==> config.mk <==
export PLATFORM = ihp-sg13g2
export DESIGN_NAME = multi_chunk_processor
export DESIGN_NICKNAME = d
export VERILOG_FILES = /design/src/rtl/chunk_proc_pkg.sv /design/src/rtl/chunk_addr_counter.sv /design/src/rtl/multi_chunk_processor.sv
export SDC_FILE = /design/constraint.sdc
export NUM_CORES = 1
export LEC_CHECK = 0
export ABC_AREA = 1
export BUFFER_PORTS_ARGS = -buffer_cell sg13g2_buf_2
export CAP_MARGIN = 20
export CORE_ASPECT_RATIO = 1.75
export CORE_MARGIN = 18
export CORE_UTILIZATION = 55
export CTS_CLUSTER_DIAMETER = 200
export CTS_CLUSTER_SIZE = 5
export DETAILED_ROUTE_END_ITERATION = 12
export HOLD_SLACK_MARGIN = 0.1
export PLACE_DENSITY = 0.83
export SLEW_MARGIN = 20
export SYNTH_ARGS = -nofsm -noshare
export SYNTH_HDL_FRONTEND = slang
export SYNTH_SLANG_ARGS = --single-unit
==> constraint.sdc <==
create_clock -name clk -period 1.56 [get_ports clk]
set_clock_uncertainty 0.1 [all_clocks]
set_input_delay 0.234 -clock clk [delete_from_list [all_inputs] [get_ports clk]]
set_output_delay 0.234 -clock clk [all_outputs]
set_load 0.01 [all_outputs]
==> src/rtl/chunk_proc_pkg.sv <==
// -----------------------------------------------------------------------------
// chunk_proc_pkg
// Shared definitions for the multi-chunk processor: FSM state encoding, the
// state-register width and a helper for sticky error flags.
// No ports (package).
// -----------------------------------------------------------------------------
package chunk_proc_pkg;

    localparam int STATE_W = 3;

    typedef enum logic [STATE_W-1:0] {
        ST_IDLE     = 3'd0,
        ST_DELAY    = 3'd1,
        ST_FETCH    = 3'd2,
        ST_SEND     = 3'd3,
        ST_WAIT_OUT = 3'd4
    } state_t;

    // Sticky flag update: a new set event wins over a clear in the same cycle.
    function automatic logic sticky_next(input logic flag, input logic set, input logic clr);
        return set ? 1'b1 : (clr ? 1'b0 : flag);
    endfunction

endpackage

==> src/rtl/chunk_addr_counter.sv <==
// -----------------------------------------------------------------------------
// chunk_addr_counter
// Nested {channel, pointer} counter walking one chunk: ptr runs 0..IO_BUFF_SIZE-1
// inside each channel, then ch advances.
// Ports:
//   clk, rst  - clock, synchronous active-high reset
//   clear     - restart at ch=0, ptr=0
//   step      - advance to the next sample position
//   ch, ptr   - current position
//   last      - current position is the final sample of the chunk
// -----------------------------------------------------------------------------
module chunk_addr_counter #(
    parameter int IO_BUFF_SIZE = 64,
    parameter int NUM_CHANNELS = 2,
    parameter int PTR_BITS     = 6,
    parameter int CH_BITS      = 1
) (
    input  logic                clk,
    input  logic                rst,
    input  logic                clear,
    input  logic                step,
    output logic [CH_BITS-1:0]  ch,
    output logic [PTR_BITS-1:0] ptr,
    output logic                last
);

    localparam logic [PTR_BITS-1:0] PTR_LAST = PTR_BITS'(IO_BUFF_SIZE - 1);
    localparam logic [CH_BITS-1:0]  CH_LAST  = CH_BITS'(NUM_CHANNELS - 1);

    logic [CH_BITS-1:0]  ch_q;
    logic [PTR_BITS-1:0] ptr_q;
    logic                ptr_wrap;

    assign ptr_wrap = (ptr_q == PTR_LAST);
    assign last     = ptr_wrap && (ch_q == CH_LAST);
    assign ch       = ch_q;
    assign ptr      = ptr_q;

    always_ff @(posedge clk) begin
        if (rst || clear) begin
            ch_q  <= '0;
            ptr_q <= '0;
        end else if (step) begin
            if (ptr_wrap) begin
                ptr_q <= '0;
                // Explicit wrap so non-power-of-two channel counts stay in range.
                ch_q  <= (ch_q == CH_LAST) ? '0 : ch_q + CH_BITS'(1);
            end else begin
                ptr_q <= ptr_q + PTR_BITS'(1);
            end
        end
    end

endmodule

==> src/rtl/multi_chunk_processor.sv <==
// -----------------------------------------------------------------------------
// multi_chunk_processor
// After a chunk_pulse and a fixed start delay, streams every sample of a chunk
// (NUM_CHANNELS x IO_BUFF_SIZE) from the input buffer through an external
// AXI-Stream style filter, one sample in flight at a time, and writes each
// filter result to the same {ch,ptr} address of the output buffer.
// Optional feature macro: CHUNK_PROC_BYPASS_EN adds a 'bypass' input, sampled
// at chunk start, that routes input samples straight to the output buffer.
// Ports:
//   clk, rst                  - clock, synchronous active-high reset
//   chunk_pulse               - start a chunk (ignored and flagged when busy)
//   busy, done                - activity flag, one-cycle end-of-chunk pulse
//   in_buff_addr/_sample      - input buffer read port (1-cycle read latency)
//   out_buff_addr/_sample/_we - output buffer write port
//   filt_in_*, filt_out_*     - filter stream interfaces
//   overrun, protocol_err     - sticky error flags, cleared by err_clr
// -----------------------------------------------------------------------------
module multi_chunk_processor
    import chunk_proc_pkg::*;
#(
    parameter  int SAMPLE_SIZE  = 24,
    parameter  int IO_BUFF_SIZE = 64,
    parameter  int NUM_CHANNELS = 2,
    parameter  int START_DELAY  = 64,
    localparam int PTR_BITS     = $clog2(IO_BUFF_SIZE),
    localparam int CH_BITS      = (NUM_CHANNELS > 1) ? $clog2(NUM_CHANNELS) : 1,
    localparam int ADDR_BITS    = CH_BITS + PTR_BITS
) (
    input  logic                   clk,
    input  logic                   rst,
`ifdef CHUNK_PROC_BYPASS_EN
    input  logic                   bypass,
`endif
    input  logic                   chunk_pulse,
    output logic                   busy,
    output logic                   done,
    output logic [ADDR_BITS-1:0]   in_buff_addr,
    input  logic [SAMPLE_SIZE-1:0] in_buff_sample,
    output logic [ADDR_BITS-1:0]   out_buff_addr,
    output logic [SAMPLE_SIZE-1:0] out_buff_sample,
    output logic                   out_buff_we,
    output logic                   filt_in_tvalid,
    input  logic                   filt_in_tready,
    output logic [SAMPLE_SIZE-1:0] filt_in_tdata,
    input  logic                   filt_out_tvalid,
    output logic                   filt_out_tready,
    input  logic [SAMPLE_SIZE-1:0] filt_out_tdata,
    output logic                   overrun,
    output logic                   protocol_err,
    input  logic                   err_clr
);

    localparam int DLY_BITS = $clog2(START_DELAY + 1);

    state_t                 state_q;
    logic [DLY_BITS-1:0]    dly_q;
    logic                   load_pend_q;   // SEND cycle in which the read data arrives
    logic [SAMPLE_SIZE-1:0] tdata_q;
    logic                   tvalid_q;
    logic                   out_tready_q;
    logic [ADDR_BITS-1:0]   out_addr_q;
    logic [SAMPLE_SIZE-1:0] out_data_q;
    logic                   we_q;
    logic                   done_q;
    logic                   overrun_q;
    logic                   protocol_err_q;
    logic                   bypass_mode;

    logic [CH_BITS-1:0]     ch;
    logic [PTR_BITS-1:0]    ptr;
    logic                   last;
    logic                   start;
    logic                   capture;
    logic                   byp_capture;

`ifdef CHUNK_PROC_BYPASS_EN
    logic bypass_q;
    assign bypass_mode = bypass_q;
`else
    assign bypass_mode = 1'b0;
`endif

    // A pulse coinciding with done is not a start; it must still be high next cycle.
    assign start       = (state_q == ST_IDLE) && chunk_pulse && !done_q;
    assign capture     = (state_q == ST_WAIT_OUT) && filt_out_tvalid;
    assign byp_capture = (state_q == ST_SEND) && load_pend_q && bypass_mode;

    chunk_addr_counter #(
        .IO_BUFF_SIZE (IO_BUFF_SIZE),
        .NUM_CHANNELS (NUM_CHANNELS),
        .PTR_BITS     (PTR_BITS),
        .CH_BITS      (CH_BITS)
    ) u_addr_cnt (
        .clk   (clk),
        .rst   (rst),
        .clear (start),
        .step  (capture || byp_capture),
        .ch    (ch),
        .ptr   (ptr),
        .last  (last)
    );

    always_ff @(posedge clk) begin
        if (rst) begin
            state_q        <= ST_IDLE;
            dly_q          <= '0;
            load_pend_q    <= 1'b0;
            tdata_q        <= '0;
            tvalid_q       <= 1'b0;
            out_tready_q   <= 1'b0;
            out_addr_q     <= '0;
            out_data_q     <= '0;
            we_q           <= 1'b0;
            done_q         <= 1'b0;
            overrun_q      <= 1'b0;
            protocol_err_q <= 1'b0;
`ifdef CHUNK_PROC_BYPASS_EN
            bypass_q       <= 1'b0;
`endif
        end else begin
            we_q           <= 1'b0;
            done_q         <= 1'b0;
            overrun_q      <= sticky_next(overrun_q,
                                          chunk_pulse && ((state_q != ST_IDLE) || done_q),
                                          err_clr);
            protocol_err_q <= sticky_next(protocol_err_q,
                                          filt_out_tvalid && (state_q != ST_WAIT_OUT),
                                          err_clr);
            case (state_q)
                ST_IDLE: begin
                    if (start) begin
                        state_q  <= ST_DELAY;
                        dly_q    <= DLY_BITS'(START_DELAY - 1);
`ifdef CHUNK_PROC_BYPASS_EN
                        bypass_q <= bypass;
`endif
                    end
                end
                ST_DELAY: begin
                    if (dly_q == '0) begin
                        state_q <= ST_FETCH;
                    end else begin
                        dly_q <= dly_q - DLY_BITS'(1);
                    end
                end
                ST_FETCH: begin
                    state_q     <= ST_SEND;
                    load_pend_q <= 1'b1;
                end
                ST_SEND: begin
                    if (load_pend_q) begin
                        load_pend_q <= 1'b0;
                        tdata_q     <= in_buff_sample;
                        if (bypass_mode) begin
                            out_data_q <= in_buff_sample;
                            out_addr_q <= {ch, ptr};
                            we_q       <= 1'b1;
                            done_q     <= last;
                            state_q    <= last ? ST_IDLE : ST_FETCH;
                        end else begin
                            tvalid_q <= 1'b1;
                        end
                    end else if (tvalid_q && filt_in_tready) begin
                        tvalid_q     <= 1'b0;
                        out_tready_q <= 1'b1;
                        state_q      <= ST_WAIT_OUT;
                    end
                end
                ST_WAIT_OUT: begin
                    if (filt_out_tvalid) begin
                        out_tready_q <= 1'b0;
                        out_data_q   <= filt_out_tdata;
                        out_addr_q   <= {ch, ptr};
                        we_q         <= 1'b1;
                        done_q       <= last;
                        state_q      <= last ? ST_IDLE : ST_FETCH;
                    end
                end
                default: state_q <= ST_IDLE;
            endcase
        end
    end

    assign busy            = (state_q != ST_IDLE);
    assign done            = done_q;
    assign in_buff_addr    = {ch, ptr};
    assign out_buff_addr   = out_addr_q;
    assign out_buff_sample = out_data_q;
    assign out_buff_we     = we_q;
    assign filt_in_tvalid  = tvalid_q;
    assign filt_in_tdata   = tdata_q;
    assign filt_out_tready = out_tready_q;
    assign overrun         = overrun_q;
    assign protocol_err    = protocol_err_q;

endmodule

==> ihp-sg13g2_excerpts/config.mk <==
# From ihp-sg13g2/config.mk (excerpt)
# A value set with ?= is a default, which the design's own settings replace.
export DONT_USE_CELLS += \
sg13g2_lgcp_1 \
sg13g2_sighold \
sg13g2_slgcp_1 \
sg13g2_dfrbp_2
export CORE_MARGIN ?= 17.5
export PLACE_DENSITY ?= 0.65
export MIN_ROUTING_LAYER    ?= Metal2
export MAX_ROUTING_LAYER    ?= Metal5
==> ihp-sg13g2_excerpts/tech.lef <==
# From ihp-sg13g2/lef/sg13g2_tech.lef (excerpt)
LAYER Metal2
  TYPE ROUTING ;
  DIRECTION VERTICAL ;
  PITCH 0.48 ;
  WIDTH 0.20 ;
END Metal2
LAYER Metal3
  TYPE ROUTING ;
  DIRECTION HORIZONTAL ;
  PITCH 0.42 ;
  WIDTH 0.20 ;
END Metal3
LAYER Metal4
  TYPE ROUTING ;
  DIRECTION VERTICAL ;
  PITCH 0.48 ;
  WIDTH 0.20 ;
END Metal4
LAYER Metal5
  TYPE ROUTING ;
  DIRECTION HORIZONTAL ;
  PITCH 0.42 ;
  WIDTH 0.20 ;
END Metal5
# From ihp-sg13g2/lef/sg13g2_stdcell.lef (excerpt)
SITE CoreSite
  CLASS CORE ;
  SIZE 0.48 BY 3.78 ;
END CoreSite
==> ihp-sg13g2_excerpts/setRC.tcl <==
# From ihp-sg13g2/setRC.tcl (excerpt)
# Resistance in kohm and capacitance in pF, per um of wire. Final timing uses extracted values instead.
set_layer_rc -layer Metal2 -resistance 2.53519E-03 -capacitance 1.69121E-04
set_layer_rc -layer Metal3 -resistance 1.54329E-03 -capacitance 1.82832E-04
set_layer_rc -layer Metal4 -resistance 6.31424E-04 -capacitance 1.66454E-04
set_layer_rc -layer Metal5 -resistance 6.84051E-04 -capacitance 8.57431E-05
set_wire_rc -signal -resistance 2.07259E-03 -capacitance 1.73072E-04
set_wire_rc -clock -resistance 2.48603E-03 -capacitance 1.44812E-04
==> ihp-sg13g2_excerpts/cells.lib <==
/* Parts of the Liberty data used for synthesis and timing (excerpt, values as in the source).
   Cells: for some kinds of gate, the type with the most total area after synthesis of the first
   run. It also covers part of the worst setup path after synthesis of the first run. Some of that
   path's arcs have their delay table, in full. The other tables are samples, cut to their first
   index points. Other cells, attributes and tables are omitted. */
/* ihp-sg13g2/lib/sg13g2_stdcell_typ_1p20V_25C.lib */
library (sg13g2_stdcell_typ_1p20V_25C) {
  delay_model : table_lookup;
  capacitive_load_unit (1,pf);
  leakage_power_unit : "1pW";
  time_unit : "1ns";
  voltage_unit : "1V";
  nom_temperature : 25;
  nom_voltage : 1.2;
  operating_conditions (sg13g2_stdcell_typ_1p20V_25C) {
    process : 1;
    temperature : 25;
    voltage : 1.2;
  }
  power_lut_template (POWER_7x7ds1) {
    variable_1 : input_transition_time;
    variable_2 : total_output_net_capacitance;
  }
  lu_table_template (TIMING_DELAY_7x7ds1) {
    variable_1 : input_net_transition;
    variable_2 : total_output_net_capacitance;
  }
  power_lut_template (passive_POWER_7x1ds1) {
    variable_1 : input_transition_time;
  }
  cell (sg13g2_a21oi_1) {
    area : 9.072;
    cell_leakage_power : 114.477;
    pin (Y) {
      direction : "output";
      function : "!((A1*A2)+B1)";
      internal_power () {
        related_pin : "B1";
        rise_power (POWER_7x7ds1) {
          index_1 ("0.0186, 0.0966");
          index_2 ("0.001, 0.0234, 0.039");
          values ( \
            "0.00220478, 0.00264468, 0.0026041", \
            "0.00214634, 0.00240001, 0.00244723" \
          );
        }
      }
    }
    pin (A1) {
      direction : "input";
      capacitance : 0.00301392;
    }
    pin (A2) {
      direction : "input";
      capacitance : 0.00304949;
    }
    pin (B1) {
      direction : "input";
      capacitance : 0.00287829;
    }
  }
  cell (sg13g2_a21oi_2) {
    area : 14.5152;
    pin (Y) {
      direction : "output";
      function : "!((A1*A2)+B1)";
      timing () {
        related_pin : "A1";
        timing_sense : negative_unate;
        timing_type : combinational;
        cell_rise (TIMING_DELAY_7x7ds1) {
          index_1 ("0.0186, 0.0966, 0.174, 0.3294, 0.6408, 1.263, 2.5074");
          index_2 ("0.001, 0.0468, 0.078, 0.1296, 0.216, 0.36, 0.6");
          values ( \
            "0.0426892, 0.17852, 0.269002, 0.418546, 0.668609, 1.08553, 1.78121", \
            "0.0672979, 0.210893, 0.301835, 0.45173, 0.702437, 1.11971, 1.81559", \
            "0.0802396, 0.238021, 0.330107, 0.480263, 0.7311, 1.14825, 1.84389", \
            "0.0951889, 0.285704, 0.384, 0.537452, 0.789222, 1.20678, 1.90207", \
            "0.110399, 0.361723, 0.476112, 0.64425, 0.905577, 1.32634, 2.02224", \
            "0.124845, 0.46811, 0.612654, 0.813549, 1.10723, 1.55231, 2.25791", \
            "0.1438, 0.608124, 0.804323, 1.06648, 1.4228, 1.93615, 2.69882" \
          );
        }
      }
    }
    pin (A1) {
      direction : "input";
      capacitance : 0.00581304;
    }
    pin (A2) {
      direction : "input";
      capacitance : 0.00608028;
    }
    pin (B1) {
      direction : "input";
      capacitance : 0.00564011;
    }
  }
  cell (sg13g2_dfrbpq_1) {
    area : 48.9888;
    cell_leakage_power : 510.516;
    pin (Q) {
      direction : "output";
      function : "IQ";
    }
    pin (CLK) {
      direction : "input";
      capacitance : 0.00276968;
      internal_power () {
        rise_power (passive_POWER_7x1ds1) {
          index_1 ("0.0186, 0.0966");
          values ( \
            "0.0110468, 0.0106605" \
          );
        }
      }
    }
    pin (D) {
      direction : "input";
      capacitance : 0.00141962;
    }
    pin (RESET_B) {
      direction : "input";
      capacitance : 0.00508666;
    }
    ff (IQ,IQN) {
      clear : "RESET_B'";
      clocked_on : "CLK";
      next_state : "D";
    }
  }
  cell (sg13g2_inv_1) {
    area : 5.4432;
    cell_leakage_power : 63.0032;
    pin (Y) {
      direction : "output";
      function : "!(A)";
    }
    pin (A) {
      direction : "input";
      capacitance : 0.00286745;
    }
  }
  cell (sg13g2_inv_2) {
    area : 7.2576;
    pin (Y) {
      direction : "output";
      function : "!(A)";
      timing () {
        related_pin : "A";
        timing_sense : negative_unate;
        timing_type : combinational;
        cell_rise (TIMING_DELAY_7x7ds1) {
          index_1 ("0.0186, 0.0966, 0.174, 0.3294, 0.6408, 1.263, 2.5074");
          index_2 ("0.001, 0.0468, 0.078, 0.1296, 0.216, 0.36, 0.6");
          values ( \
            "0.0178818, 0.0843021, 0.127549, 0.198992, 0.318416, 0.517816, 0.849262", \
            "0.0336635, 0.126716, 0.171697, 0.243441, 0.362913, 0.562381, 0.893961", \
            "0.0413265, 0.160105, 0.210484, 0.285225, 0.40538, 0.604393, 0.936297", \
            "0.0504743, 0.212087, 0.275556, 0.362528, 0.490817, 0.692684, 1.02415", \
            "0.0607632, 0.287058, 0.372857, 0.486796, 0.641531, 0.862875, 1.20346", \
            "0.0707555, 0.383972, 0.507, 0.661913, 0.86813, 1.14253, 1.5285", \
            "0.0768273, 0.504002, 0.678295, 0.903117, 1.18919, 1.56176, 2.05379" \
          );
        }
      }
    }
    pin (A) {
      direction : "input";
      capacitance : 0.00567488;
    }
  }
  cell (sg13g2_nand2_1) {
    area : 7.2576;
    cell_leakage_power : 81.2456;
    pin (Y) {
      direction : "output";
      function : "!(A*B)";
    }
    pin (A) {
      direction : "input";
      capacitance : 0.00288593;
    }
    pin (B) {
      direction : "input";
      capacitance : 0.00297812;
    }
  }
  cell (sg13g2_nor2_2) {
    area : 10.8864;
    pin (Y) {
      direction : "output";
      function : "!(A+B)";
      timing () {
        related_pin : "B";
        timing_sense : negative_unate;
        timing_type : combinational;
        cell_rise (TIMING_DELAY_7x7ds1) {
          index_1 ("0.0186, 0.0966, 0.174, 0.3294, 0.6408, 1.263, 2.5074");
          index_2 ("0.001, 0.0234, 0.039, 0.0648, 0.108, 0.18, 0.3");
          values ( \
            "0.0310609, 0.0993172, 0.144975, 0.219761, 0.344584, 0.552478, 0.899323", \
            "0.0515849, 0.133242, 0.179925, 0.255235, 0.380412, 0.588677, 0.935714", \
            "0.062146, 0.161613, 0.212425, 0.289809, 0.415365, 0.623506, 0.970105", \
            "0.0767924, 0.204997, 0.266687, 0.354271, 0.486423, 0.696637, 1.04305", \
            "0.0960221, 0.26652, 0.346924, 0.456857, 0.612191, 0.839146, 1.19266", \
            "0.121341, 0.34647, 0.454533, 0.599503, 0.797765, 1.07213, 1.46405", \
            "0.153764, 0.45101, 0.594452, 0.790402, 1.05603, 1.41106, 1.90204" \
          );
        }
      }
    }
    pin (A) {
      direction : "input";
      capacitance : 0.00580332;
    }
    pin (B) {
      direction : "input";
      capacitance : 0.00560432;
    }
  }
  cell (sg13g2_o21ai_1) {
    area : 9.072;
    cell_leakage_power : 126.64;
    pin (Y) {
      direction : "output";
      function : "!((A1+A2)*B1)";
    }
    pin (A1) {
      direction : "input";
      capacitance : 0.00337155;
    }
    pin (A2) {
      direction : "input";
      capacitance : 0.0033406;
    }
    pin (B1) {
      direction : "input";
      capacitance : 0.00320963;
    }
  }
}
Word-level counts from Yosys, hierarchy flattened. Index checks and enable logic that the tools add are counted.

$add $sub $neg: 3. Multipliers: 0. Divide/modulo/power cells: 0. Order comparisons: 0. Equality and inequality tests: 12. Shifts and indexed selects: 0. Muxes and demuxes: 23. Bitwise operators: 2. Reductions and logical operators: 28.

Operator list (count): 2-to-1 mux 3 bit (5); one-hot mux 3 bit (5 select lines) (1); 2-to-1 mux 7 bit (2); one-hot mux 7 bit (2 select lines) (1); nonzero test 2 bit (6); 2-to-1 mux 1 bit (10); inequality test 2 bit, second input constant (4); AND reduction 2 bit (4); logical AND 1 bit (7); zero test 7 bit (1); subtractor 7 x 1 -> 7 bit, second input constant (1); adder 6 x 1 -> 6 bit, second input constant (1); equality test 3 x 2 -> 1 bit, second input constant (2); equality test 6 bit, second input constant (1); 2-to-1 mux 6 bit (1); AND reduction 5 bit (1); inequality test 2 x 1 -> 1 bit, second input constant (2); one-hot mux 1 bit (2 select lines) (2); AND reduction 4 bit (1); equality test 3 x 1 -> 1 bit, second input constant (1); equality test 3 bit, second input constant (1); zero test 3 bit (1); inequality test 3 bit, second input constant (1); AND reduction 3 bit (1); other kinds (8) (10).

Bits in registers: 79. Latch bits: 0. Memory bits (writable): 0. ROM bits: 0. Output and inout port bits: 69. Word-level logic and storage cells: 82. Memories: 0.

Logic depth before layout (Yosys ltp). Gate-level depths: netlist of the first run.

Depth after elaboration: 5. Depth in mapped cells: 11. Mapped depth without buffers: 10.

Modules after synthesis. From an unflattened synthesis of the first run, not the netlist that was laid out.

Cell total of the unflattened synthesis: 396. Area, all modules: 6506.4 µm².

By module, submodules not included: multi_chunk_processor (instances 1, cells an instance 353, area each 5846.0 µm², seq. area each 3527.2 µm²); chunk_addr_counter (instances 1, cells an instance 43, area each 660.4 µm², seq. area each 342.9 µm²).

Worst setup path before layout of the first run. OpenSTA, ideal clock, no wires.

Path type: reg-to-reg. From: register state_q[0]. To: register state_q[0]. Setup time: 0.119 ns. Data arrival time: 0.877 ns. Required time: 1.341 ns. Setup slack: 0.464 ns. Cell stages (with the launch flop): 9. Cells stage by stage: dfrbpq_1 > nor2_2 > nand2_2 > inv_2 > nand3b_1 > a21oi_2 > nand2_2 > nor2_1 > nor2_1.

Longest elaborated chain between the ends: 5. Elaborated cells on any way between the ends: 14. Those cells by class: 9 x eq/ne; 1 x mux; 4 x reduce/logical.

RTL lines: start, declared (line multi_chunk_processor.sv:55) `state_t state_q;`; start signal, assigned (line multi_chunk_processor.sv:159) `state_q <= last ? ST_IDLE : ST_FETCH;`; start signal, assigned (line multi_chunk_processor.sv:176) `state_q <= last ? ST_IDLE : ST_FETCH;`; zero test 3 bit (line multi_chunk_processor.sv:84, multi_chunk_processor.sv:129); logical AND 1 bit (2 in series) (line multi_chunk_processor.sv:84) `assign start = (state_q == ST_IDLE) && chunk_pulse && !done_q;`; inequality test 2 x 1 -> 1 bit (no source line); AND reduction 5 bit (no source line).

Several ways; a longest one is shown, not always the timed one. A chain may end at the register's enable or synchronous reset.

Cells and area after synthesis of the first run, for the excerpt's cell types.
Cells by type: dfrbpq_1 (count 79, total area 3870.1 µm²); a21oi_1 (count 68, total area 616.9 µm²); o21ai_1 (count 60, total area 544.3 µm²); inv_1 (count 68, total area 370.1 µm²); nand2_1 (count 21, total area 152.4 µm²); nor2_2 (count 5, total area 54.4 µm²); inv_2 (count 5, total area 36.3 µm²); a21oi_2 (count 1, total area 14.5 µm²); types not in the excerpt (16) (count 80, total area 718.5 µm²); total (count 387, total area 6377.6 µm²).

Cell delays on the worst setup path before layout of the first run. OpenSTA, ideal clock, no wires.

Path type: reg-to-reg. Clock arrival at the launching flip-flop: 0.0000 ns.

Arcs: dfrbpq_1 (timing arc CLK->Q, edge in and out rise->fall, input transition 0.0000 ns, output load 0.0236 pF, cell delay 0.2005 ns); nor2_2 (timing arc B->Y, edge in and out fall->rise, input transition 0.0792 ns, output load 0.0087 pF, cell delay 0.0740 ns); nand2_2 (timing arc A->Y, edge in and out rise->fall, input transition 0.0636 ns, output load 0.0187 pF, cell delay 0.0834 ns); inv_2 (timing arc A->Y, edge in and out fall->rise, input transition 0.0731 ns, output load 0.0092 pF, cell delay 0.0442 ns); nand3b_1 (timing arc B->Y, edge in and out rise->fall, input transition 0.0361 ns, output load 0.0226 pF, cell delay 0.1947 ns); a21oi_2 (timing arc A1->Y, edge in and out fall->rise, input transition 0.2081 ns, output load 0.0124 pF, cell delay 0.1246 ns); nand2_2 (timing arc B->Y, edge in and out rise->fall, input transition 0.0879 ns, output load 0.0059 pF, cell delay 0.0666 ns); nor2_1 (timing arc B->Y, edge in and out fall->rise, input transition 0.0372 ns, output load 0.0030 pF, cell delay 0.0531 ns); nor2_1 (timing arc A->Y, edge in and out rise->fall, input transition 0.0472 ns, output load 0.0014 pF, cell delay 0.0359 ns).

Data arrival time: 0.8770 ns. Required time: 1.3411 ns. Setup slack: 0.4641 ns.

==> results.json, run 1 <==
{
  "via_count": 3739,
  "cts.sinks": 79,
  "r2r_setup_slack_ps": 180,
  "cp-end-kind": "register",
  "grt_antenna_before_repair": 0,
  "yosys_warnings": 1,
  "p_switching_mw": 1.16,
  "internal_power_mw": 4.77,
  "die_h_microns": 178,
  "drive_gt1_share_pct": 24.8,
  "setup_violations": 0,
  "tritoncts": "built",
  "cp.arrival_ps": 1460,
  "path_cells": "dlygate4sd3_1 -> buf_2 -> inv_1 -> buf_1 -> buf_1 -> o21ai_1 -> a21oi_1",
  "start_kind": "primary input",
  "hold_viol": 0,
  "hold_slack_ps": 149,
  "p_leak_nw": 194,
  "power_mw": 5.93,
  "die_area_sq_um": 21000,
  "yosysSeqAreaShare_pct": 60.7,
  "gr-usage-all-layers_pct": 11.8,
  "worstPathMaxFanout": 8,
  "hold_path_depth": 5,
  "power_frac_comb_pct": 12.8,
  "worstMarginPinSlew_ps": 270,
  "cpMaxStageDelayCell": "dlygate4sd3_1",
  "path_depth": 7,
  "drt-initial-drc-count": 337,
  "crit_family": "buffers and inverters",
  "floorplan.rows": 37,
  "area_delta_synth_final_pct": 53.4,
  "irDropWorstVdd_mv": 7.77,
  "drt-wirelength-per-cell_microns": 26.0,
  "htree_num_levels": 4,
  "drv_cap": 0,
  "io_buffers": 122,
  "dp_hpwl_microns": 11300,
  "max_freq_mhz": 715,
  "cts-root-buf": "buf_8",
  "syn_area_per_cell_sq_um": 16.5,
  "share_seq_of_total_power_pct": 50.5,
  "switching_share_pct": 19.6,
  "grt_first_pass_wirelength_microns": 26300,
  "initial_core_util_pct": 56.2,
  "netlist-cell-type-count": 24,
  "fin_crit_sh_pct": 89.6,
  "n_antenna_cell": 0,
  "crit_type": "primary input to register",
  "drt_pass1_iterations": 5,
  "hold_path_class": "primary input to register",
  "p_per_area_nw_per_um2": 606,
  "violations": "fanout limit",
  "grt_overflow": 0,
  "via_per_inst": 5.55,
  "cp_common_cell": "buf_1",
  "nNetsFinal": 729,
  "drv_slew": 0,
  "clkPwrFrac_pct": 36.7,
  "die_x_microns": 117,
  "synthCells": 387,
  "min_period_ps": 1400,
  "grt_max_degree": 17,
  "tap_cells": 0,
  "cp.required_ps": 1620,
  "wirelength_microns": 17500,
  "grt_pass1_vias": 3527,
  "fin_area_sq_um": 9780,
  "ff2ff_path_depth": 7,
  "insertion_delay_ps": 290,
  "ys_seq_elements": 79,
  "cp_slowest_stage_delay_ps": 370,
  "detail-route-antenna-nets": 0,
  "clkTransAtPathRegs_ps": 30,
  "gp_congestion": 0.532,
  "cts_resized": 0,
  "drv_fanout": 1,
  "design.core.area_sq_um": 11300,
  "num_io_pins": 123,
  "status": "finished with violations",
  "crit_buf_inv": 5,
  "cts_made_buffers": 17,
  "syn_area_sq_um": 6380,
  "drc": 0,
  "setup_tns_ps": 0,
  "maxSlewHeadroom_pct": 89.2,
  "place_area_sq_um": 8160,
  "grt_setup_unrepaired": "false",
  "cts_buffer_depth": 2
}
## power by group through the flow
stage	registers (mW)	clock network, mW	logic, mW
2_1_floorplan	3.01	0	0.414
3_3_place_gp	3.01	0	0.596
3_5_place_dp	3.02	0	0.620
4_1_cts	2.99	2.18	0.709
5_1_grt	3.01	2.26	0.829
6_report	3.00	2.18	0.758
## placed cells by master (no fill, tap or decap)
master / Yosys / routed
nor3_2: 1 / 1
nand3_1: 8 / 8
inv_4: 1 / 1
tiehi: 1 / 79
nand2_2: 7 / 7
nor2b_2: 1 / 1
o21ai_1: 60 / 60
nand3b_1: 1 / 1
buf_2: 5 / 128
dlygate4sd3_1: 0 / 53
nor2_1: 21 / 21
nand2b_1: 1 / 1
a21o_1: 2 / 2
nand2_1: 21 / 21
a21oi_2: 1 / 1
a21oi_1: 68 / 68
nor3_1: 11 / 11
nor2b_1: 5 / 5
inv_1: 68 / 69
buf_8: 1 / 2
buf_1: 13 / 29
nor2_2: 5 / 5
inv_2: 5 / 5
buf_16: 0 / 16
dfrbpq_1: 79 / 79
## layout make-up
class | instances | area, sq um
Inverter | 74 | 417
Clock inverter | 1 | 5.44
Clock buffer | 17 | 749
Fill cell | 347 | 1560
Multi-Input combinational cell | 213 | 1910
Timing Repair Buffer | 211 | 2260
Sequential cell | 79 | 3870
Tie cell | 79 | 573
## through the flow
step,utilization (%),setup slack [ps],std cells
6_report,86.2,162,674
5_1_grt,86.2,76.6,674
4_1_cts,86.2,172,674
3_5_place_dp,71.9,258,603
3_3_place_gp,71.9,291,603
2_1_floorplan,-,464,465
## tightest hold or removal path, delay by kind of cell
kind                   cells  cell delay, ps
buffers and inverters      1              70
AO/OA/AOI/OAI              1              70
AND/OR/NAND/NOR            3             130
## synthesized netlist by cell type
master     n  area [sq um]
inv_1     68           370
nor2b_1    5          45.4
tiehi      1          7.26
o21ai_1   60           544
dfrbpq_1  79          3870
nor2_1    21           152
a21oi_1   68           617
nand2_2    7          76.2
nor2_2     5          54.4
nand2_1   21           152
buf_1     13          94.3
buf_2      5          45.4
buf_8      1          23.6
nand2b_1   1          9.07
nor3_2     1          16.3
inv_4      1          10.9
buf_4      1          14.5
nor2b_2    1          12.7
nand3_1    8          72.6
nor3_1    11          99.8
nand3b_1   1          12.7
a21oi_2    1          14.5
a21o_1     2          25.4
inv_2      5          36.3
## worst paths after layout
check,startpoint,endpoint
setup / recovery,rst,filt_in_tdata[5]$_SDFFE_PP0P_
hold / removal,filt_in_tready,state_q[2]$_SDFFE_PP0P_
setup reg to reg,state_q[1]$_SDFFE_PP0P_,filt_in_tvalid$_SDFFE_PP0P_
hold reg to reg,filt_in_tdata[10]$_SDFFE_PP0P_,filt_in_tdata[10]$_SDFFE_PP0P_
## flip-flops by register name, summed over array words and instances (netlist names)
register         flops
done                 1
filt_in_tvalid       1
u_addr_cnt.ch        1
dly_q                7
overrun              1
out_buff_addr        7
out_buff_sample     24
out_buff_we          1
filt_out_tready      1
u_addr_cnt.ptr       6
state_q              3
filt_in_tdata       24
load_pend_q          1
protocol_err         1
## cells by family (layout without fill, tap and decap cells)
kind of cell | Yosys count | count (layout) | share of synthesized area, %
AOI/OAI and AO/OA | 131 | 131 | 18.8
buffers and inverters | 94 | 303 | 9.33
DFF | 79 | 79 | 60.7
other | 1 | 79 | 0.114
and+or+nand+nor | 82 | 82 | 11.0
## repair_timing
item / CTS / global route
setup buffers: 0 / 0
setup endpoints to repair: 0 / 0
hold buffers: 53 / 0
endpoints found under the hold margin: 54 / 0
## routing by layer
layer | part of all wire [%] | routed length [microns] | track usage (%)
Metal2 | 57 | 10000 | 35.6
Metal3 | 35 | 6120 | 14.0
Metal4 | 7.9 | 1390 | 0.554
Metal5 | 0 | 0 | 0
No activity file was read; power rests on OpenSTA's default activity.
==> run 2, diff against run 1 <==
--- a/config.mk
+++ b/config.mk
@@ -16,6 +16,7 @@
 export DETAILED_ROUTE_END_ITERATION = 12
 export HOLD_SLACK_MARGIN = 0.1
 export PLACE_DENSITY = 0.83
+export SETUP_SLACK_MARGIN = 0.3
 export SLEW_MARGIN = 20
 export SYNTH_ARGS = -nofsm -noshare
 export SYNTH_HDL_FRONTEND = slang
==> run 2 against run 1 <==
  * Flip-flop and latch count unchanged
  * Via count up 12%
  * The run still ends with fanout limit unresolved
  * Final cell count up 4.0%
  * Critical path depth up 1
  * Fmax up 2.1%
  * Critical endpoint is now dly_q[1]$_SDFFE_PP0P_
  * Die area unchanged
  * Utilization up 3.7 points
  * Critical path type is now register to register
  * Global-route usage up 0.46 points
  * Clock power about the same
  * Power up 4.1%
  * Sequential share of layout area down 1.5 points
==> results.json, run 2 (same netlist as run 1, synthesis figures left out) <==
{
  "tritoncts": "built",
  "grt_pass1_vias": 3617,
  "drt-wirelength-per-cell_microns": 30.3,
  "crit_family": "simple AND/OR/NAND/NOR gates",
  "via_per_inst": 5.96,
  "initial_core_util_pct": 56.2,
  "final_common_cell": "buf_2",
  "drt_pass1_iterations": 5,
  "timing.rr.end": "dly_q[1]$_SDFFE_PP0P_",
  "min_period_ps": 1370,
  "die_h_microns": 178,
  "drive_gt1_share_pct": 28.5,
  "drt-initial-drc-count": 459,
  "cts_made_buffers": 17,
  "path_cells": "nor2_2 -> nand3_1 -> nor2b_2 -> nand3_1 -> nand2_2 -> nand2_2 -> nor2_2 -> nor2b_1",
  "detail-route-antenna-nets": 0,
  "dp_hpwl_microns": 11300,
  "r2r-start": "dly_q[1]$_SDFFE_PP0P_",
  "setup_violations": 0,
  "violations": "fanout limit",
  "cp-end-kind": "register",
  "n_antenna_cell": 0,
  "drv_cap": 0,
  "cp.arrival_ps": 1440,
  "grt_antenna_before_repair": 0,
  "grt_max_degree": 17,
  "route.metal3.wl_microns": 7220,
  "hold_end": "filt_in_tdata[13]$_SDFFE_PP0P_",
  "irDropWorstVdd_mv": 4.99,
  "maxSlewHeadroom_pct": 91.7,
  "floorplan.rows": 37,
  "cp.required_ps": 1640,
  "crit_buf_inv": 0,
  "status": "finished with violations",
  "worstMarginPinSlew_ps": 207,
  "crit_type": "register to register",
  "route.metal4.wl_microns": 2450,
  "area_delta_synth_final_pct": 59.9,
  "drc": 0,
  "p_leak_nw": 189,
  "layoutNonFillerInstCount": 701,
  "drv_fanout": 1,
  "grt_setup_unrepaired": "true",
  "start_kind": "register",
  "gr-usage-all-layers_pct": 12.2,
  "num_io_pins": 123,
  "cp_slowest_stage_delay_ps": 220,
  "design.core.area_sq_um": 11300,
  "drt-metal2-wl_microns": 11600,
  "tap_cells": 0,
  "worstPathMaxFanout": 4,
  "setup_tns_ps": 0,
  "place_inst": 603,
  "hp-start": "filt_in_tdata[13]$_SDFFE_PP0P_",
  "ff2ff_path_depth": 8,
  "io_buffers": 122,
  "htree_num_levels": 4,
  "hold_viol": 0,
  "max_freq_mhz": 730,
  "grt_first_pass_wirelength_microns": 27300,
  "fin_crit_sh_pct": 87.8,
  "cts.sinks": 79,
  "die_area_sq_um": 21000,
  "hold_path_class": "register to register",
  "die_x_microns": 117,
  "final_cell_mix": "buf_2 (132), tiehi (79), dfrbpq_1 (74)",
  "insertion_delay_ps": 290,
  "p_per_area_nw_per_um2": 605,
  "r2r_setup_slack_ps": 190,
  "gp_congestion": 0.532,
  "hold_path_depth": 2,
  "wirelength_microns": 21200,
  "critPathLaunch": "dly_q[1]$_SDFFE_PP0P_",
  "nNetsFinal": 756,
  "cpMaxStageDelayCell": "nand3_1",
  "drv_slew": 0,
  "cts-root-buf": "buf_8",
  "clkTransAtPathRegs_ps": 30,
  "via_count": 4176,
  "power_mw": 6.17,
  "cts_buffer_depth": 2,
  "grt_overflow": 0,
  "hold_slack_ps": 196
}
==> run 2: report_power, final <==
part | internal, mW | switching, mW
clock network | 1.53 | 0.677
logic | 0.382 | 0.566
registers | 2.94 | 0.0720
==> run 2: how the worst max path moves through the flow <==
stage / cells after the start / slack [ps] / end
after floorplan: 8 / 460 / state_q[0]$_SDFFE_PP0P_
after global placement: 6 / 290 / filt_in_tdata[6]$_SDFFE_PP0P_
after detailed placement: 9 / 260 / filt_in_tdata[3]$_SDFFE_PP0P_
after CTS: 9 / 300 / filt_in_tdata[17]$_SDFFE_PP0P_
after global routing: 8 / 120 / dly_q[1]$_SDFFE_PP0P_
final: 8 / 190 / dly_q[1]$_SDFFE_PP0P_
==> run 2: worst reg2reg max path: stages, from the launching register on <==
cell      delay (ps)
dfrbpq_2         210
nor2_2           110
nand3_1          220
nor2b_2          150
nand3_1          130
nand2_2           90
nand2_2          110
nor2_2            80
nor2b_1           60
==> run 2: metrics by stage <==
| step | utilization (%) | setup slack [ps] | cell area [sq um] |
|---|---|---|---|
| after floorplan | - | 464 | 6940 |
| after global placement | 71.9 | 291 | 8160 |
| after detailed placement | 71.9 | 258 | 8160 |
| after CTS | 86.8 | 304 | 9840 |
| after global routing | 89.9 | 123 | 10200 |
| final | 89.9 | 191 | 10200 |
==> run 2: layout make-up <==
cell class | count | area [sq um]
inverter | 74 | 439
clock inverter | 1 | 5.44
timing repair buffer | 238 | 2610
tie | 79 | 573
sequential | 79 | 3880
fill | 265 | 1140
clock buffer | 17 | 749
multi-input combinational | 213 | 1950
==> run 2: what timing repair did <==
item,CTS,global route
resized for setup,2,43
setup buffers,4,23
pin swaps,2,18
setup endpoints to repair,18,59
hold endpoints to repair,54,0
hold buffers,53,0
==> run 2: metal layers <==
metal | vias up | global-route usage (%) | part of all wire [%]
Metal1 | 1864 | - | -
Metal2 | 1993 | 37.0 | 54
Metal3 | 317 | 14.7 | 34
Metal4 | 2 | 0.531 | 12
Metal5 | - | 0 | 0
==> run 3, diff against run 2 <==
--- a/config.mk
+++ b/config.mk
@@ -15,8 +15,8 @@
 export CTS_CLUSTER_SIZE = 5
 export DETAILED_ROUTE_END_ITERATION = 12
 export HOLD_SLACK_MARGIN = 0.1
-export PLACE_DENSITY = 0.83
-export SETUP_SLACK_MARGIN = 0.3
+export PLACE_DENSITY_LB_ADDON = 0.08
+export SETUP_SLACK_MARGIN = 0.05
 export SLEW_MARGIN = 20
 export SYNTH_ARGS = -nofsm -noshare
 export SYNTH_HDL_FRONTEND = slang
==> run 3 against run 2 <==
  * Fmax shrank 1.6%
  * The flow still finishes with violations (fanout limit)
  * Critical path depth shrank 1
  * Critical endpoint is now out_buff_sample[13]$_SDFFE_PP0P_
  * Power shrank 4.2%
  * Routed wire length shrank 23%
  * Sequential share of layout area grew 1.2 points
  * Cell area shrank 3.3%
  * Global-route usage shrank 0.91 points
  * Sequential power is essentially flat
  * Largest power group unchanged
==> results.json, run 3 (same netlist as run 1, synthesis figures left out) <==
{
  "drive_gt1_share_pct": 25.0,
  "via_count": 3612,
  "drv_cap": 0,
  "grt_antenna_before_repair": 0,
  "final_cell_mix": "buf_2 (126), dfrbpq_1 (79), tiehi (79)",
  "tritoncts": "built",
  "gr-usage-all-layers_pct": 11.3,
  "grt_setup_unrepaired": "false",
  "io_buffers": 122,
  "post-place-ws_ps": 231,
  "max_freq_mhz": 719,
  "grt_overflow": 0,
  "cts_made_buffers": 17,
  "irDropWorstVdd_mv": 14.4,
  "drt-metal2-wl_microns": 9840,
  "cp-end-kind": "register",
  "clkPwrFrac_pct": 36.9,
  "switching_share_pct": 19.1,
  "power_frac_comb_pct": 12.6,
  "finalWorstSetupSlack_ps": 169,
  "crit_type": "register to register",
  "layoutNonFillerInstCount": 675,
  "die_x_microns": 117,
  "place_inst": 603,
  "nNetsFinal": 730,
  "initial_core_util_pct": 56.2,
  "place_area_sq_um": 8220,
  "grt_pass1_vias": 3651,
  "area_delta_synth_final_pct": 54.6,
  "cp.required_ps": 1620,
  "dp_hpwl_microns": 10900,
  "start_kind": "register",
  "route.metal3.wl_microns": 5990,
  "insertion_delay_ps": 290,
  "drv_fanout": 1,
  "p_switching_mw": 1.13,
  "violations": "fanout limit",
  "gp_congestion": 0.516,
  "min_period_ps": 1390,
  "hold_path_class": "primary input to register",
  "hold_viol": 0,
  "maxSlewHeadroom_pct": 89.3,
  "grt_max_degree": 17,
  "r2r_setup_slack_ps": 170,
  "wirelength_microns": 16400,
  "internal_power_mw": 4.78,
  "die_h_microns": 178,
  "num_io_pins": 123,
  "floorplan.rows": 37,
  "hold_slack_ps": 159,
  "clkTransAtPathRegs_ps": 30,
  "fin_area_sq_um": 9860,
  "share_seq_of_total_power_pct": 50.6,
  "worstPathMaxFanout": 8,
  "cts.sinks": 79,
  "htree_num_levels": 4,
  "power_mw": 5.91,
  "final_common_cell": "buf_2",
  "design.core.area_sq_um": 11300,
  "p_leak_nw": 186,
  "grt_first_pass_wirelength_microns": 25800,
  "fin_crit_sh_pct": 89.2,
  "setup_tns_ps": 0,
  "detail-route-antenna-nets": 0,
  "via_per_inst": 5.35,
  "cts_buffer_depth": 2,
  "fin_util_pct": 86.9,
  "setup_violations": 0,
  "drv_slew": 0,
  "n_antenna_cell": 0,
  "die_area_sq_um": 21000,
  "drt_pass1_iterations": 4,
  "route.metal4.wl_microns": 577,
  "worstMarginPinSlew_ps": 267,
  "status": "finished with violations",
  "tap_cells": 0,
  "cts-root-buf": "buf_8",
  "drc": 0,
  "drt-wirelength-per-cell_microns": 24.3,
  "drt-initial-drc-count": 219,
  "cp.arrival_ps": 1450,
  "p_per_area_nw_per_um2": 600
}
==> run 3: worst max-delay path: stages, from the launching register on <==
cell	delay, ps
dfrbpq_1	230
nor3_2	150
inv_1	80
nor2_2	230
buf_8	150
buf_1	140
o21ai_1	90
a21oi_1	90
==> run 3: routing by layer <==
metal	part of all wire (%)	up-vias	track usage, %
Metal1	-	1814	-
Metal2	60	1677	33.2
Metal3	36	119	14.5
Metal4	3.5	2	0.277
Metal5	0.15	-	0
==> run 3: final timing paths <==
kind | from | end | cells after the start
worst min register to register | dly_q[6]$_SDFFE_PP0P_ | dly_q[6]$_SDFFE_PP0P_ | 2
worst min-delay path | filt_out_tvalid | state_q[2]$_SDFFE_PP0P_ | 4
worst max register to register | state_q[0]$_SDFFE_PP0P_ | out_buff_sample[13]$_SDFFE_PP0P_ | 7
worst max-delay path | state_q[0]$_SDFFE_PP0P_ | out_buff_sample[13]$_SDFFE_PP0P_ | 7
==> run 3: final cells by class <==
class / count / area [sq um]
flip-flops and latches: 79 / 3870
repair buffers: 212 / 2340
multi-input cells: 213 / 1910
fillers: 376 / 1490
clock buffers: 17 / 749
tie cells: 79 / 573
inverters: 74 / 417
clock inverters: 1 / 5.44
==> run 3: power by group through the flow <==
stage / Combinational (mW) / Clock (mW) / Sequential (mW)
after CTS: 0.723 / 2.19 / 2.99
after floorplan: 0.414 / 0 / 3.01
final: 0.743 / 2.18 / 2.99
after global placement: 0.613 / 0 / 3.01
after global routing: 0.838 / 2.27 / 3.00
after detailed placement: 0.623 / 0 / 3.01
==> run 3: repair_timing <==
| item | 4_1_cts | 5_1_grt |
|---|---|---|
| setup buffers | 0 | 0 |
| resized for setup | 0 | 0 |
| hold buffers | 54 | 0 |
| setup endpoints to repair | 0 | 0 |
| endpoints found under the hold margin | 54 | 0 |
